--- src/rtl/timer_counter.sv ---
// timer_counter
//   Memory-mapped 8-bit (WIDTH) timer/counter. It counts prescaler ticks or
//   raw clocks, compares against two registers (OCRA/OCRB) and supports
//   normal wrap-around and clear-on-compare (CTC) modes. A compare-A match
//   can toggle the oc_a waveform output, and a level interrupt is raised
//   from the enabled flags.
//
// Ports
//   clock, reset          system clock; synchronous active-high reset
//   tick8..tick1024       single-cycle prescaler pulses
//   bus_addr/we/wdata     register write port (one cycle per write)
//   bus_rdata             combinational read data for bus_addr
//   irq                   |(FLAGS & IMSK)
//   oc_a                  compare-A toggle output
//
// Register map
//   0 CTRL  [2:0] CS, [3] CTC, [4] OCA_EN
//   1 CNT   2 OCRA   3 OCRB
//   4 FLAGS [0] TOV, [1] OCFA, [2] OCFB   (write 1 to clear)
//   5 IMSK  [2:0]
//   6-7     read 0, writes ignored
module timer_counter #(
    parameter int WIDTH = 8
) (
    input  logic             clock,
    input  logic             reset,
    input  logic             tick8,
    input  logic             tick64,
    input  logic             tick256,
    input  logic             tick1024,
    input  logic [2:0]       bus_addr,
    input  logic             bus_we,
    input  logic [WIDTH-1:0] bus_wdata,
    output logic [WIDTH-1:0] bus_rdata,
    output logic             irq,
    output logic             oc_a
);

    localparam logic [2:0] A_CTRL  = 3'd0;
    localparam logic [2:0] A_CNT   = 3'd1;
    localparam logic [2:0] A_OCRA  = 3'd2;
    localparam logic [2:0] A_OCRB  = 3'd3;
    localparam logic [2:0] A_FLAGS = 3'd4;
    localparam logic [2:0] A_IMSK  = 3'd5;

    typedef struct packed {
        logic       oca_en;
        logic       ctc;
        logic [2:0] cs;
    } ctrl_t;

    ctrl_t            ctrl;
    logic [WIDTH-1:0] cnt;
    logic [WIDTH-1:0] ocra;
    logic [WIDTH-1:0] ocrb;
    logic [2:0]       flags;
    logic [2:0]       imsk;

    logic             en;
    logic             wr_cnt;
    logic             evt;
    logic             match_a;
    logic             match_b;
    logic             ovf;
    logic [2:0]       flag_set;
    logic [2:0]       flag_clr;

    // Clock-source select; unselected ticks are simply ignored.
    always_comb begin
        en = 1'b0;
        case (ctrl.cs)
            3'd1:    en = 1'b1;
            3'd2:    en = tick8;
            3'd3:    en = tick64;
            3'd4:    en = tick256;
            3'd5:    en = tick1024;
            default: en = 1'b0;
        endcase
    end

    // A CNT write in the same cycle as an enable wins outright: no
    // increment and no compare/overflow events that cycle.
    assign wr_cnt  = bus_we && (bus_addr == A_CNT);
    assign evt     = en && !wr_cnt;
    assign match_a = evt && (cnt == ocra);
    assign match_b = evt && (cnt == ocrb);
    assign ovf     = evt && !ctrl.ctc && (cnt == {WIDTH{1'b1}});

    assign flag_set = {match_b, match_a, ovf};
    assign flag_clr = (bus_we && (bus_addr == A_FLAGS)) ? bus_wdata[2:0] : 3'b000;

    always_ff @(posedge clock) begin
        if (reset) begin
            ctrl  <= '0;
            cnt   <= '0;
            ocra  <= '0;
            ocrb  <= '0;
            flags <= '0;
            imsk  <= '0;
            oc_a  <= 1'b0;
        end else begin
            if (wr_cnt)
                cnt <= bus_wdata;
            else if (en)
                // In CTC a value above OCRA just runs up and wraps silently.
                cnt <= (ctrl.ctc && (cnt == ocra)) ? '0 : cnt + 1'b1;

            if (bus_we) begin
                case (bus_addr)
                    A_CTRL:  ctrl <= bus_wdata[4:0];
                    A_OCRA:  ocra <= bus_wdata;
                    A_OCRB:  ocrb <= bus_wdata;
                    A_IMSK:  imsk <= bus_wdata[2:0];
                    default: ;
                endcase
            end

            // Set beats clear when both hit the same flag in one cycle.
            flags <= (flags & ~flag_clr) | flag_set;

            if (ctrl.oca_en && match_a)
                oc_a <= ~oc_a;
        end
    end

    always_comb begin
        bus_rdata = '0;
        case (bus_addr)
            A_CTRL:  bus_rdata[4:0] = ctrl;
            A_CNT:   bus_rdata      = cnt;
            A_OCRA:  bus_rdata      = ocra;
            A_OCRB:  bus_rdata      = ocrb;
            A_FLAGS: bus_rdata[2:0] = flags;
            A_IMSK:  bus_rdata[2:0] = imsk;
            default: bus_rdata      = '0;
        endcase
    end

    assign irq = |(flags & imsk);

endmodule

--- config.mk ---
export PLATFORM = asap7
export DESIGN_NAME = timer_counter
export DESIGN_NICKNAME = d
export VERILOG_FILES = /design/src/rtl/timer_counter.sv
export SDC_FILE = /design/constraint.sdc
export NUM_CORES = 1
export LEC_CHECK = 0
export ABC_CLOCK_PERIOD_IN_PS = 360
export BUFFER_PORTS_ARGS = -buffer_cell BUFx2_ASAP7_75t_R
export CORE_UTILIZATION = 50
export CORNER = TC
export CTS_CLUSTER_DIAMETER = 8
export DETAILED_ROUTE_END_ITERATION = 6
export GPL_ROUTABILITY_DRIVEN = 0
export GPL_TIMING_DRIVEN = 0
export PLACE_DENSITY = 0.8
export REMOVE_ABC_BUFFERS = 1
export SYNTH_ARGS = -nofsm -noshare
export SYNTH_HDL_FRONTEND = slang
export SYNTH_SLANG_ARGS = --single-unit
--- constraint.sdc ---
# times in ps, capacitances in fF
create_clock -name clock -period 360 [get_ports clock]
set_clock_uncertainty 15 [all_clocks]
set_input_delay 36 -clock clock [delete_from_list [all_inputs] [get_ports clock]]
set_output_delay 36 -clock clock [all_outputs]
set_load 5 [all_outputs]
==> results of run 1 <==
## cell usage after synthesis (4+ instances only)
master and n:
OR4x1 7, AO22x1 10, INVx1 15, AO21x1 9, NOR2x1 13, BUFx3 4, XOR2x2 18, AOI21x1 4
OA211x2 31, AND2x2 10, BUFx2 12, OR3x1 10, OAI22x1 4, DFFHQNx1 36, AO32x1 5, NAND2x1 36
## worst max-delay path: cells and delay by family
kind | cells | cell delay, ps
AND/OR/NAND/NOR | 2 | 63
AO/OA/AOI/OAI | 2 | 65
buffers and inverters | 3 | 103
## sequential cells by signal (all words and copies together) (netlist names)
signal  flops
ctrl        5
cnt         8
ocra        8
imsk        3
ocrb        8
flags       3
oc_a        1
## path summary, 6_finish.rpt
kind / startpoint / to / slack (ps) / depth (start not counted)
worst max-delay path: bus_addr[0] / bus_rdata[3] / 35 / 7
worst min register to register: flags[0] / flags[0] / 57 / 2
worst min-delay path: bus_wdata[0] / flags[0] / 1 / 3
worst max register to register: cnt[0] / flags[0] / 39 / 5
## metrics by stage
| stage | instances | instance area, µm² |
|---|---|---|
| floorplan | 234 | 31.4 |
| global placement | 319 | 35.0 |
| detailed placement | 319 | 35.0 |
| CTS | 333 | 36.1 |
| global route | 335 | 36.2 |
| finish | 335 | 36.2 |
## metal layers
layer	up-vias	wire length [µm]	global-route usage, %
M1	953	-	-
M2	1330	255	20.1
M3	168	309	15.6
M4	24	75	2.58
M5	0	22	2.31
M6	0	0	0
M7	-	0	0
## area by class of cell
| type | instances | area share [%] |
|---|---|---|
| multi-input cells | 183 | 55.8 |
| repair buffers | 35 | 7.04 |
| flip-flops and latches | 36 | 29.0 |
| clock buffers | 8 | 1.73 |
| inverters | 15 | 1.81 |
| well taps | 58 | 4.67 |
## cells in the final DEF, fill, tap and decap left out
cell and instances:
BUFx2 42, NAND2x1 36, DFFHQNx1 36, OA211x2 31, XOR2x2 18, INVx1 15, NOR2x1 13, AND2x2 10
OR3x1 10, AO22x1 10, AO21x1 9, OR4x1 7, AO32x1 5, OAI22x1 4, AOI21x1 4, OA22x2 3
OA21x2 3, OR2x2 3, AND3x1 3, AO221x1 2, AND4x1 2, OR5x1 2, OAI21x1 2, OA222x2 1
NAND3x1 1, OR4x2 1, AO31x2 1, XNOR2x2 1, AO22x2 1, BUFx4f 1
## cell families (layout without fill, tap and decap cells)
logic type	after synthesis	in the layout	synth area share, %
AO/OA/AOI/OAI	76	76	27.6
buffers and inverters	36	58	7.67
flip-flops	36	36	31.6
AND/OR/NAND/NOR	88	88	24.0
XOR/XNOR	19	19	9.16
## where the power goes
part           switching [µW]  leakage (µW)  internal, µW
clock network            38.5      0.000614          24.6
registers                6.86       0.00795           124
logic                    25.9        0.0233          26.5
total                    71.2        0.0319           175
==> impl_metrics.env, run 1 <==
export IMPL_outcome="finished, final reports clean"
export IMPL_fillers=332
export IMPL_firstDrtPassIters=4
export IMPL_synth_cell_types=32
export IMPL_io_buffers=27
export IMPL_std_cell_rows=29
export IMPL_ys_seq_area_share_pct=31.6
export IMPL_vias=2475
export IMPL_drc=0
export IMPL_area_growth_pct=8.94
export IMPL_tightest_slew_ps=202
export IMPL_cts_root_buf="BUFx2"
export IMPL_drive_gt1_share_pct=41.9
export IMPL_total_power_uw=246
export IMPL_grt_pass1_vias=2220
export IMPL_drt_iter0_markers=81
export IMPL_avgSynthCellArea_um2=0.130
export IMPL_hold_path_class="input port to register"
export IMPL_yosys_area_top_type_share_pct=31.6
export IMPL_dieArea_um2=103
export IMPL_required_ps=309
export IMPL_rsz0062_at_grt="false"
export IMPL_tritoncts="built"
export IMPL_cts_resized=0
export IMPL_layout_setup_ws_ps=34.8
export IMPL_cts_buffer_depth=2
export IMPL_path_class="input port to output pin"
export IMPL_multi_input_area_um2=20.2
export IMPL_fp_dieH_um=10.2
export IMPL_ctsHoldBuffers=6
export IMPL_io_pins=28
export IMPL_hold_violations=0
export IMPL_final_core_util_pct=57.1
export IMPL_hold_ws_ps=1.25
export IMPL_fin_setup_tns_ps=0
export IMPL_slowest_delay_ps=52
export IMPL_grt_overflow=0
export IMPL_cts_setup_buffers=0
export IMPL_synth_seq_cells=36
export IMPL_grt_pass1_wl_um=1080
export IMPL_yosys_area_top_type="DFFHQNx1"
export IMPL_dp_final_hpwl_um=463
export IMPL_final_max_slew_viol_count=0
export IMPL_synth_area_leaders="DFFHQNx1, OA211x2, NAND2x1"
export IMPL_dieWidth_um=10.2
export IMPL_finalCriticalPeriod_ps=325
export IMPL_crit_chain="BUFx2, INVx1, NAND2x1, OA22x2, OA211x2, NOR2x1, BUFx2"
export IMPL_setup_viol=0
export IMPL_fin_crit_sh_pct=90.3
export IMPL_power_leakage_uw=0.0319
export IMPL_regArea_um2=10.5
export IMPL_ys_warn_count=1
export IMPL_routed_wl_um=662
export IMPL_numCtsBuffers=5
export IMPL_grt_use_total_pct=8.31
export IMPL_clkTransAtPathRegs_ps=32
export IMPL_power_density_nw_per_um2=6800
export IMPL_htree_levels=2
export IMPL_crit_path_frequent_cell="BUFx2"
export IMPL_core_area_um2=63.4
export IMPL_cp_data_arrival_time_ps=274
export IMPL_async_flop_share_pct=0
export IMPL_routed_via_density=7.39
export IMPL_relSlewSlack_pct=36.9
export IMPL_max_cap_viol_count=0
export IMPL_max_freq_mhz=3080
export IMPL_critPathCaptureType="output pin"
export IMPL_syn_cell_area_um2=33.3
export IMPL_ir_worst_vdd_v=0.00159
export IMPL_place_ws_ps=25.4
export IMPL_cp_start_kind="input port"
export IMPL_wl_per_cell_um=1.98
export IMPL_ant_nets=0
export IMPL_path_max_fanout=16
export IMPL_antenna_cells=0
export IMPL_start_util_pct=52.4
export IMPL_synth_flop_cell="DFFHQNx1"
export IMPL_cpMaxStageDelayCell="NAND2x1"
export IMPL_clock_sinks=36
export IMPL_fin_nets=294
export IMPL_grt_max_degree=37
export IMPL_syn_inst=255
export IMPL_clock_latency_ps=53
No activity file was read; power rests on OpenSTA's default activity.
==> run 2, diff against run 1 <==
--- a/config.mk
+++ b/config.mk
@@ -5,7 +5,7 @@
 export SDC_FILE = /design/constraint.sdc
 export NUM_CORES = 1
 export LEC_CHECK = 0
-export ABC_CLOCK_PERIOD_IN_PS = 360
+export ABC_CLOCK_PERIOD_IN_PS = 355
 export BUFFER_PORTS_ARGS = -buffer_cell BUFx2_ASAP7_75t_R
 export CORE_UTILIZATION = 50
 export CORNER = TC
==> constraint.sdc (replaced) <==
# times in ps, capacitances in fF
create_clock -name clock -period 355 [get_ports clock]
set_clock_uncertainty 15 [all_clocks]
set_input_delay 35.5 -clock clock [delete_from_list [all_inputs] [get_ports clock]]
set_output_delay 35.5 -clock clock [all_outputs]
set_load 5 [all_outputs]
==> run 2 against run 1 <==
Count of clock-buffer cells in the layout unchanged. Cell count up 0.30%. Clock power up 2%. Die area unchanged. Register-to-register slack worse by 21 ps. Sequential cell count unchanged. Sequential share of layout area down 0.058 points. Routed wire length down 0.45%. Design area up 0.20%.
==> impl_metrics.env, run 2 (same netlist as run 1, synthesis figures left out) <==
export IMPL_outcome="finished, final reports clean"
export IMPL_power_leakage_uw=0.0320
export IMPL_grt_pass1_wl_um=1080
export IMPL_fin_crit_sh_pct=95.0
export IMPL_vias=2435
export IMPL_cts_root_buf="BUFx2"
export IMPL_startpoint="cnt[0]"
export IMPL_dp_final_hpwl_um=463
export IMPL_fillers=333
export IMPL_core_area_um2=63.4
export IMPL_tightest_slew_ps=208
export IMPL_reg_top3="cnt: 8 flops, ocra: 8 flops, ocrb: 8 flops"
export IMPL_firstDrtPassIters=3
export IMPL_hold_path_class="input port to register"
export IMPL_htree_levels=2
export IMPL_max_cap_viol_count=0
export IMPL_clock_sinks=36
export IMPL_dieWidth_um=10.2
export IMPL_clkTransAtPathRegs_ps=33
export IMPL_tritoncts="built"
export IMPL_final_max_slew_viol_count=0
export IMPL_finalCriticalPeriod_ps=337
export IMPL_wl_per_cell_um=1.96
export IMPL_path_max_fanout=9
export IMPL_reg2reg_to="flags[0]"
export IMPL_ant_nets=0
export IMPL_critPathCaptureType="register"
export IMPL_grt_overflow=0
export IMPL_final_core_util_pct=57.2
export IMPL_grt_max_degree=37
export IMPL_worst_r2r_cell_count=6
export IMPL_drc=0
export IMPL_fp_dieH_um=10.2
export IMPL_numCtsBuffers=5
export IMPL_io_buffers=27
export IMPL_cts_setup_buffers=0
export IMPL_fin_setup_tns_ps=0
export IMPL_path_class="register to register"
export IMPL_max_freq_mhz=2960
export IMPL_clock_latency_ps=53
export IMPL_start_util_pct=52.4
export IMPL_grt_pass1_vias=2240
export IMPL_routed_via_density=7.25
export IMPL_power_density_nw_per_um2=6880
export IMPL_total_power_uw=250
export IMPL_setup_viol=0
export IMPL_hold_start="bus_wdata[0]"
export IMPL_drive_gt1_share_pct=42.1
export IMPL_area_growth_pct=9.16
export IMPL_required_ps=382
export IMPL_r2r_start="cnt[0]"
export IMPL_layout_commonest_cell="BUFx2"
export IMPL_wl_m2_um=259
export IMPL_dieArea_um2=103
export IMPL_wl_m3_um=307
export IMPL_stdcell_area_um2=36.3
export IMPL_grt_use_total_pct=8.36
export IMPL_hold_violations=0
export IMPL_io_pins=28
export IMPL_ir_worst_vdd_v=0.00158
export IMPL_place_ws_ps=20.9
export IMPL_antenna_cells=0
export IMPL_cp_start_kind="register"
export IMPL_m4_length_um=70
export IMPL_layout_setup_ws_ps=17.7
export IMPL_reg2reg_setup_slack_ps=18
export IMPL_relSlewSlack_pct=35.0
export IMPL_min_to="ctrl[0]"
export IMPL_fin_nets=295
export IMPL_routed_wl_um=659
export IMPL_drt_iter0_markers=80
export IMPL_post_dp_cell_area_um2=35.0
export IMPL_cp_data_arrival_time_ps=365
export IMPL_hold_depth=2
export IMPL_cts_resized=0
export IMPL_rsz0062_at_grt="false"
export IMPL_ctsHoldBuffers=8
export IMPL_std_cell_rows=29
export IMPL_cts_buffer_depth=2
export IMPL_final_cell_mix="BUFx2, NAND2x1, DFFHQNx1, OA211x2, XOR2x2"
## run 2: changes by cell type in the layout (fill, tap and decap cells not counted), sizes merged
| cell | delta |
|---|---|
| BUF | +1 |
## run 2: how the worst max path moves through the flow
stage | endpoint | slack [ps] | cells after the start
after detailed placement | ocra[6] | 21 | 5
final | flags[0] | 18 | 6
after CTS | flags[0] | 19 | 6
after global routing | flags[0] | 9 | 6
after global placement | ocra[5] | 22 | 5
after floorplan | flags[0] | 56 | 5
## run 2: through the flow
step,hold WS (ps),instances
after global routing,2.31,336
after global placement,36.7,319
after floorplan,15.2,234
final,4.75,336
after CTS,1.68,335
after detailed placement,36.7,319
## run 2: worst max-delay path, cell delays in order (launching register included)
cell and delay [ps]:
DFFHQNx1 90, OR4x2 65, OR3x1 40, OR2x2 31
OR5x1 52, AOI21x1 13, BUFx2 18
## run 2: power by group
part           total (µW)  internal [µW]  switching, µW
registers             133            126           6.92
clock network        64.3           24.9           39.4
logic                53.0           26.8           26.2
## run 2: final cells by class
class                           instances  area [µm²]  area share [%]
Multi-Input combinational cell        183        20.2            55.7
Clock buffer                            8       0.627            1.73
Sequential cell                        36        10.5            28.9
Tap cell                               58        1.69            4.66
Inverter                               15       0.656            1.81
Timing Repair Buffer                   36        2.62            7.23
## run 2: layer usage
metal	vias to the layer above	track usage, %	part of all wire (%)
M1	955	-	-
M2	1321	20.2	39
M3	135	15.8	47
M4	24	2.54	11
M5	0	2.31	3.3
M6	0	0	0
M7	-	0	0
==> run 3, diff against run 2 <==
--- a/config.mk
+++ b/config.mk
@@ -7,14 +7,15 @@
 export LEC_CHECK = 0
 export ABC_CLOCK_PERIOD_IN_PS = 355
 export BUFFER_PORTS_ARGS = -buffer_cell BUFx2_ASAP7_75t_R
-export CORE_UTILIZATION = 50
+export CELL_PAD_IN_SITES_DETAIL_PLACEMENT = 1
+export CELL_PAD_IN_SITES_GLOBAL_PLACEMENT = 1
+export CORE_UTILIZATION = 47
 export CORNER = TC
 export CTS_CLUSTER_DIAMETER = 8
 export DETAILED_ROUTE_END_ITERATION = 6
 export GPL_ROUTABILITY_DRIVEN = 0
 export GPL_TIMING_DRIVEN = 0
-export PLACE_DENSITY = 0.8
-export REMOVE_ABC_BUFFERS = 1
+export PLACE_DENSITY = 0.91
 export SYNTH_ARGS = -nofsm -noshare
 export SYNTH_HDL_FRONTEND = slang
 export SYNTH_SLANG_ARGS = --single-unit
==> run 3 against run 2 <==
Maximum frequency increased by 12%. Design area increased by 5.0%. Non-clock buffer count increased by 19. Die area increased by 5.1%. Worst hold slack improved by 0.37 ps. Sequential power about the same. Clock power increased by 4.8%. Combinational power increased by 13%. Cell count increased by 6.0%. Sequential cell count unchanged. Core utilization decreased by 1.0 points. Global-route usage increased by 0.68 points. Highest routed layer unchanged.
==> impl_metrics.env, run 3 (same netlist as run 1, synthesis figures left out) <==
export IMPL_outcome="finished, final reports clean"
export IMPL_drt_iter0_markers=56
export IMPL_swShare_pct=28.5
export IMPL_routed_via_density=7.20
export IMPL_final_cell_mix="BUFx2, NAND2x1, DFFHQNx1, OA211x2, XOR2x2"
export IMPL_ant_nets=0
export IMPL_cts_buffer_depth=2
export IMPL_layout_commonest_cell="BUFx2"
export IMPL_fin_crit_sh_pct=84.5
export IMPL_hold_violations=0
export IMPL_tritoncts="built"
export IMPL_path_depth=5
export IMPL_power_leakage_uw=0.0353
export IMPL_grt_busiest_layer="M3"
export IMPL_tightest_slew_ps=71.9
export IMPL_fp_dieH_um=10.4
export IMPL_grt_pass1_vias=2583
export IMPL_clock_sinks=36
export IMPL_cts_setup_buffers=0
export IMPL_wl_per_cell_um=2.18
export IMPL_vias=2564
export IMPL_worst_r2r_cell_count=6
export IMPL_grt_use_m4_pct=2.14
export IMPL_p_switching_uw=73.6
export IMPL_antenna_cells=0
export IMPL_cp_data_arrival_time_ps=249
export IMPL_ctsHoldBuffers=7
export IMPL_clkTransAtPathRegs_ps=33
export IMPL_io_buffers=25
export IMPL_rsz0062_at_grt="false"
export IMPL_setup_viol=0
export IMPL_power_frac_clock_pct=26.1
export IMPL_power_density_nw_per_um2=6770
export IMPL_required_ps=305
export IMPL_syn_num_nets=273
export IMPL_r2r_start="cnt[0]"
export IMPL_p_seq_share_pct=50.7
export IMPL_path_class="register to output pin"
export IMPL_ir_worst_vdd_v=0.00137
export IMPL_grtUsagem2_pct=19.1
export IMPL_grt_use_total_pct=9.04
export IMPL_drive_gt1_share_pct=45.6
export IMPL_p_int_uw=185
export IMPL_regArea_um2=10.5
export IMPL_slowest_delay_ps=69
export IMPL_std_cell_rows=30
export IMPL_grt_max_degree=11
export IMPL_dieArea_um2=108
export IMPL_grt_m3_usage_pct=19.4
export IMPL_fin_nets=314
export IMPL_max_cap_viol_count=0
export IMPL_grt_overflow=0
export IMPL_start_util_pct=49.1
export IMPL_hold_ws_ps=5.12
export IMPL_reg2reg_to="flags[0]"
export IMPL_startpoint="ocrb[0]"
export IMPL_cpMaxStageDelayCell="DFFHQNx1"
export IMPL_cts_resized=0
export IMPL_reg_top3="cnt: 8 flops, ocra: 8 flops, ocrb: 8 flops"
export IMPL_numCtsBuffers=5
export IMPL_fillers=508
export IMPL_fin_setup_tns_ps=0
export IMPL_crit_family="flip-flops"
export IMPL_core_area_um2=67.8
export IMPL_htree_levels=2
export IMPL_relSlewSlack_pct=77.5
export IMPL_final_core_util_pct=56.2
export IMPL_firstDrtPassIters=4
export IMPL_grt_pass1_wl_um=1250
export IMPL_max_freq_mhz=3330
export IMPL_endpoint="bus_rdata[0]"
export IMPL_path_max_fanout=3
export IMPL_dieWidth_um=10.4
export IMPL_routed_wl_um=777
export IMPL_io_pins=28
export IMPL_area_growth_pct=14.6
export IMPL_hold_path_class="input port to register"
export IMPL_final_max_slew_viol_count=0
export IMPL_crit_chain="AND2x2, AO21x1, OA211x2, AOI21x1, BUFx2"
export IMPL_finalCriticalPeriod_ps=300
export IMPL_reg2reg_setup_slack_ps=56
export IMPL_drc=0
export IMPL_critPathCaptureType="output pin"
export IMPL_cts_root_buf="BUFx2"
export IMPL_path_buf_inv=1
export IMPL_cp_start_kind="register"
export IMPL_pwr_share_comb_pct=23.2
export IMPL_dp_final_hpwl_um=598
export IMPL_multi_input_area_um2=20.2
export IMPL_clock_latency_ps=53
[run 3: area by class of cell]
class	instances	area share, %
Tap cell	60	4.59
Timing Repair Buffer	34	6.50
Buffer	21	4.97
Inverter	15	1.72
Sequential cell	36	27.5
Multi-Input combinational cell	183	53.0
Clock buffer	7	1.68
[run 3: worst register-to-register path, stage by stage (launching register included)]
cell	delay [ps]
DFFHQNx1	57
BUFx4f	29
OR4x2	52
OR3x1	40
OR2x2	31
OR5x1	53
AOI21x1	14
[run 3: power by group through the flow]
stage / Clock [µW] / Sequential, µW / Combinational [µW]
after CTS: 68.2 / 131 / 59.2
after detailed placement: 0 / 136 / 57.5
after global routing: 70.6 / 131 / 62.4
final: 67.4 / 131 / 59.8
after floorplan: 0 / 135 / 46.1
after global placement: 0 / 136 / 56.4
[run 3: per-layer routing]
layer,vias to the layer above,routed length (µm)
M7,-,0
M6,0,0
M5,0,29
M4,34,61
M3,134,403
M2,1404,283
M1,992,-
[run 3: worst min path at each step]
stage                       from  cells past startpoint        to  slack [ps]
floorplan                  reset                      1  flags[0]          15
global placement           reset                      2  flags[2]          39
detailed placement         reset                      2  flags[2]          38
CTS                 bus_wdata[3]                      2   ocra[3]         0.1
global route        bus_wdata[2]                      2   ctrl[2]           3
finish              bus_wdata[2]                      2   ocra[2]           5
[run 3: through the flow]
step / instance area (µm²) / power, µW / setup WS [ps] / cells
4_1_cts: 38.0 / 258 / 54.9 / 354
3_5_place_dp: 36.8 / 194 / 55.3 / 340
5_1_grt: 38.1 / 264 / 46.3 / 356
3_3_place_gp: 36.8 / 193 / 58.6 / 340
6_report: 38.1 / 258 / 55.1 / 356
2_1_floorplan: 33.3 / 181 / 68.9 / 255
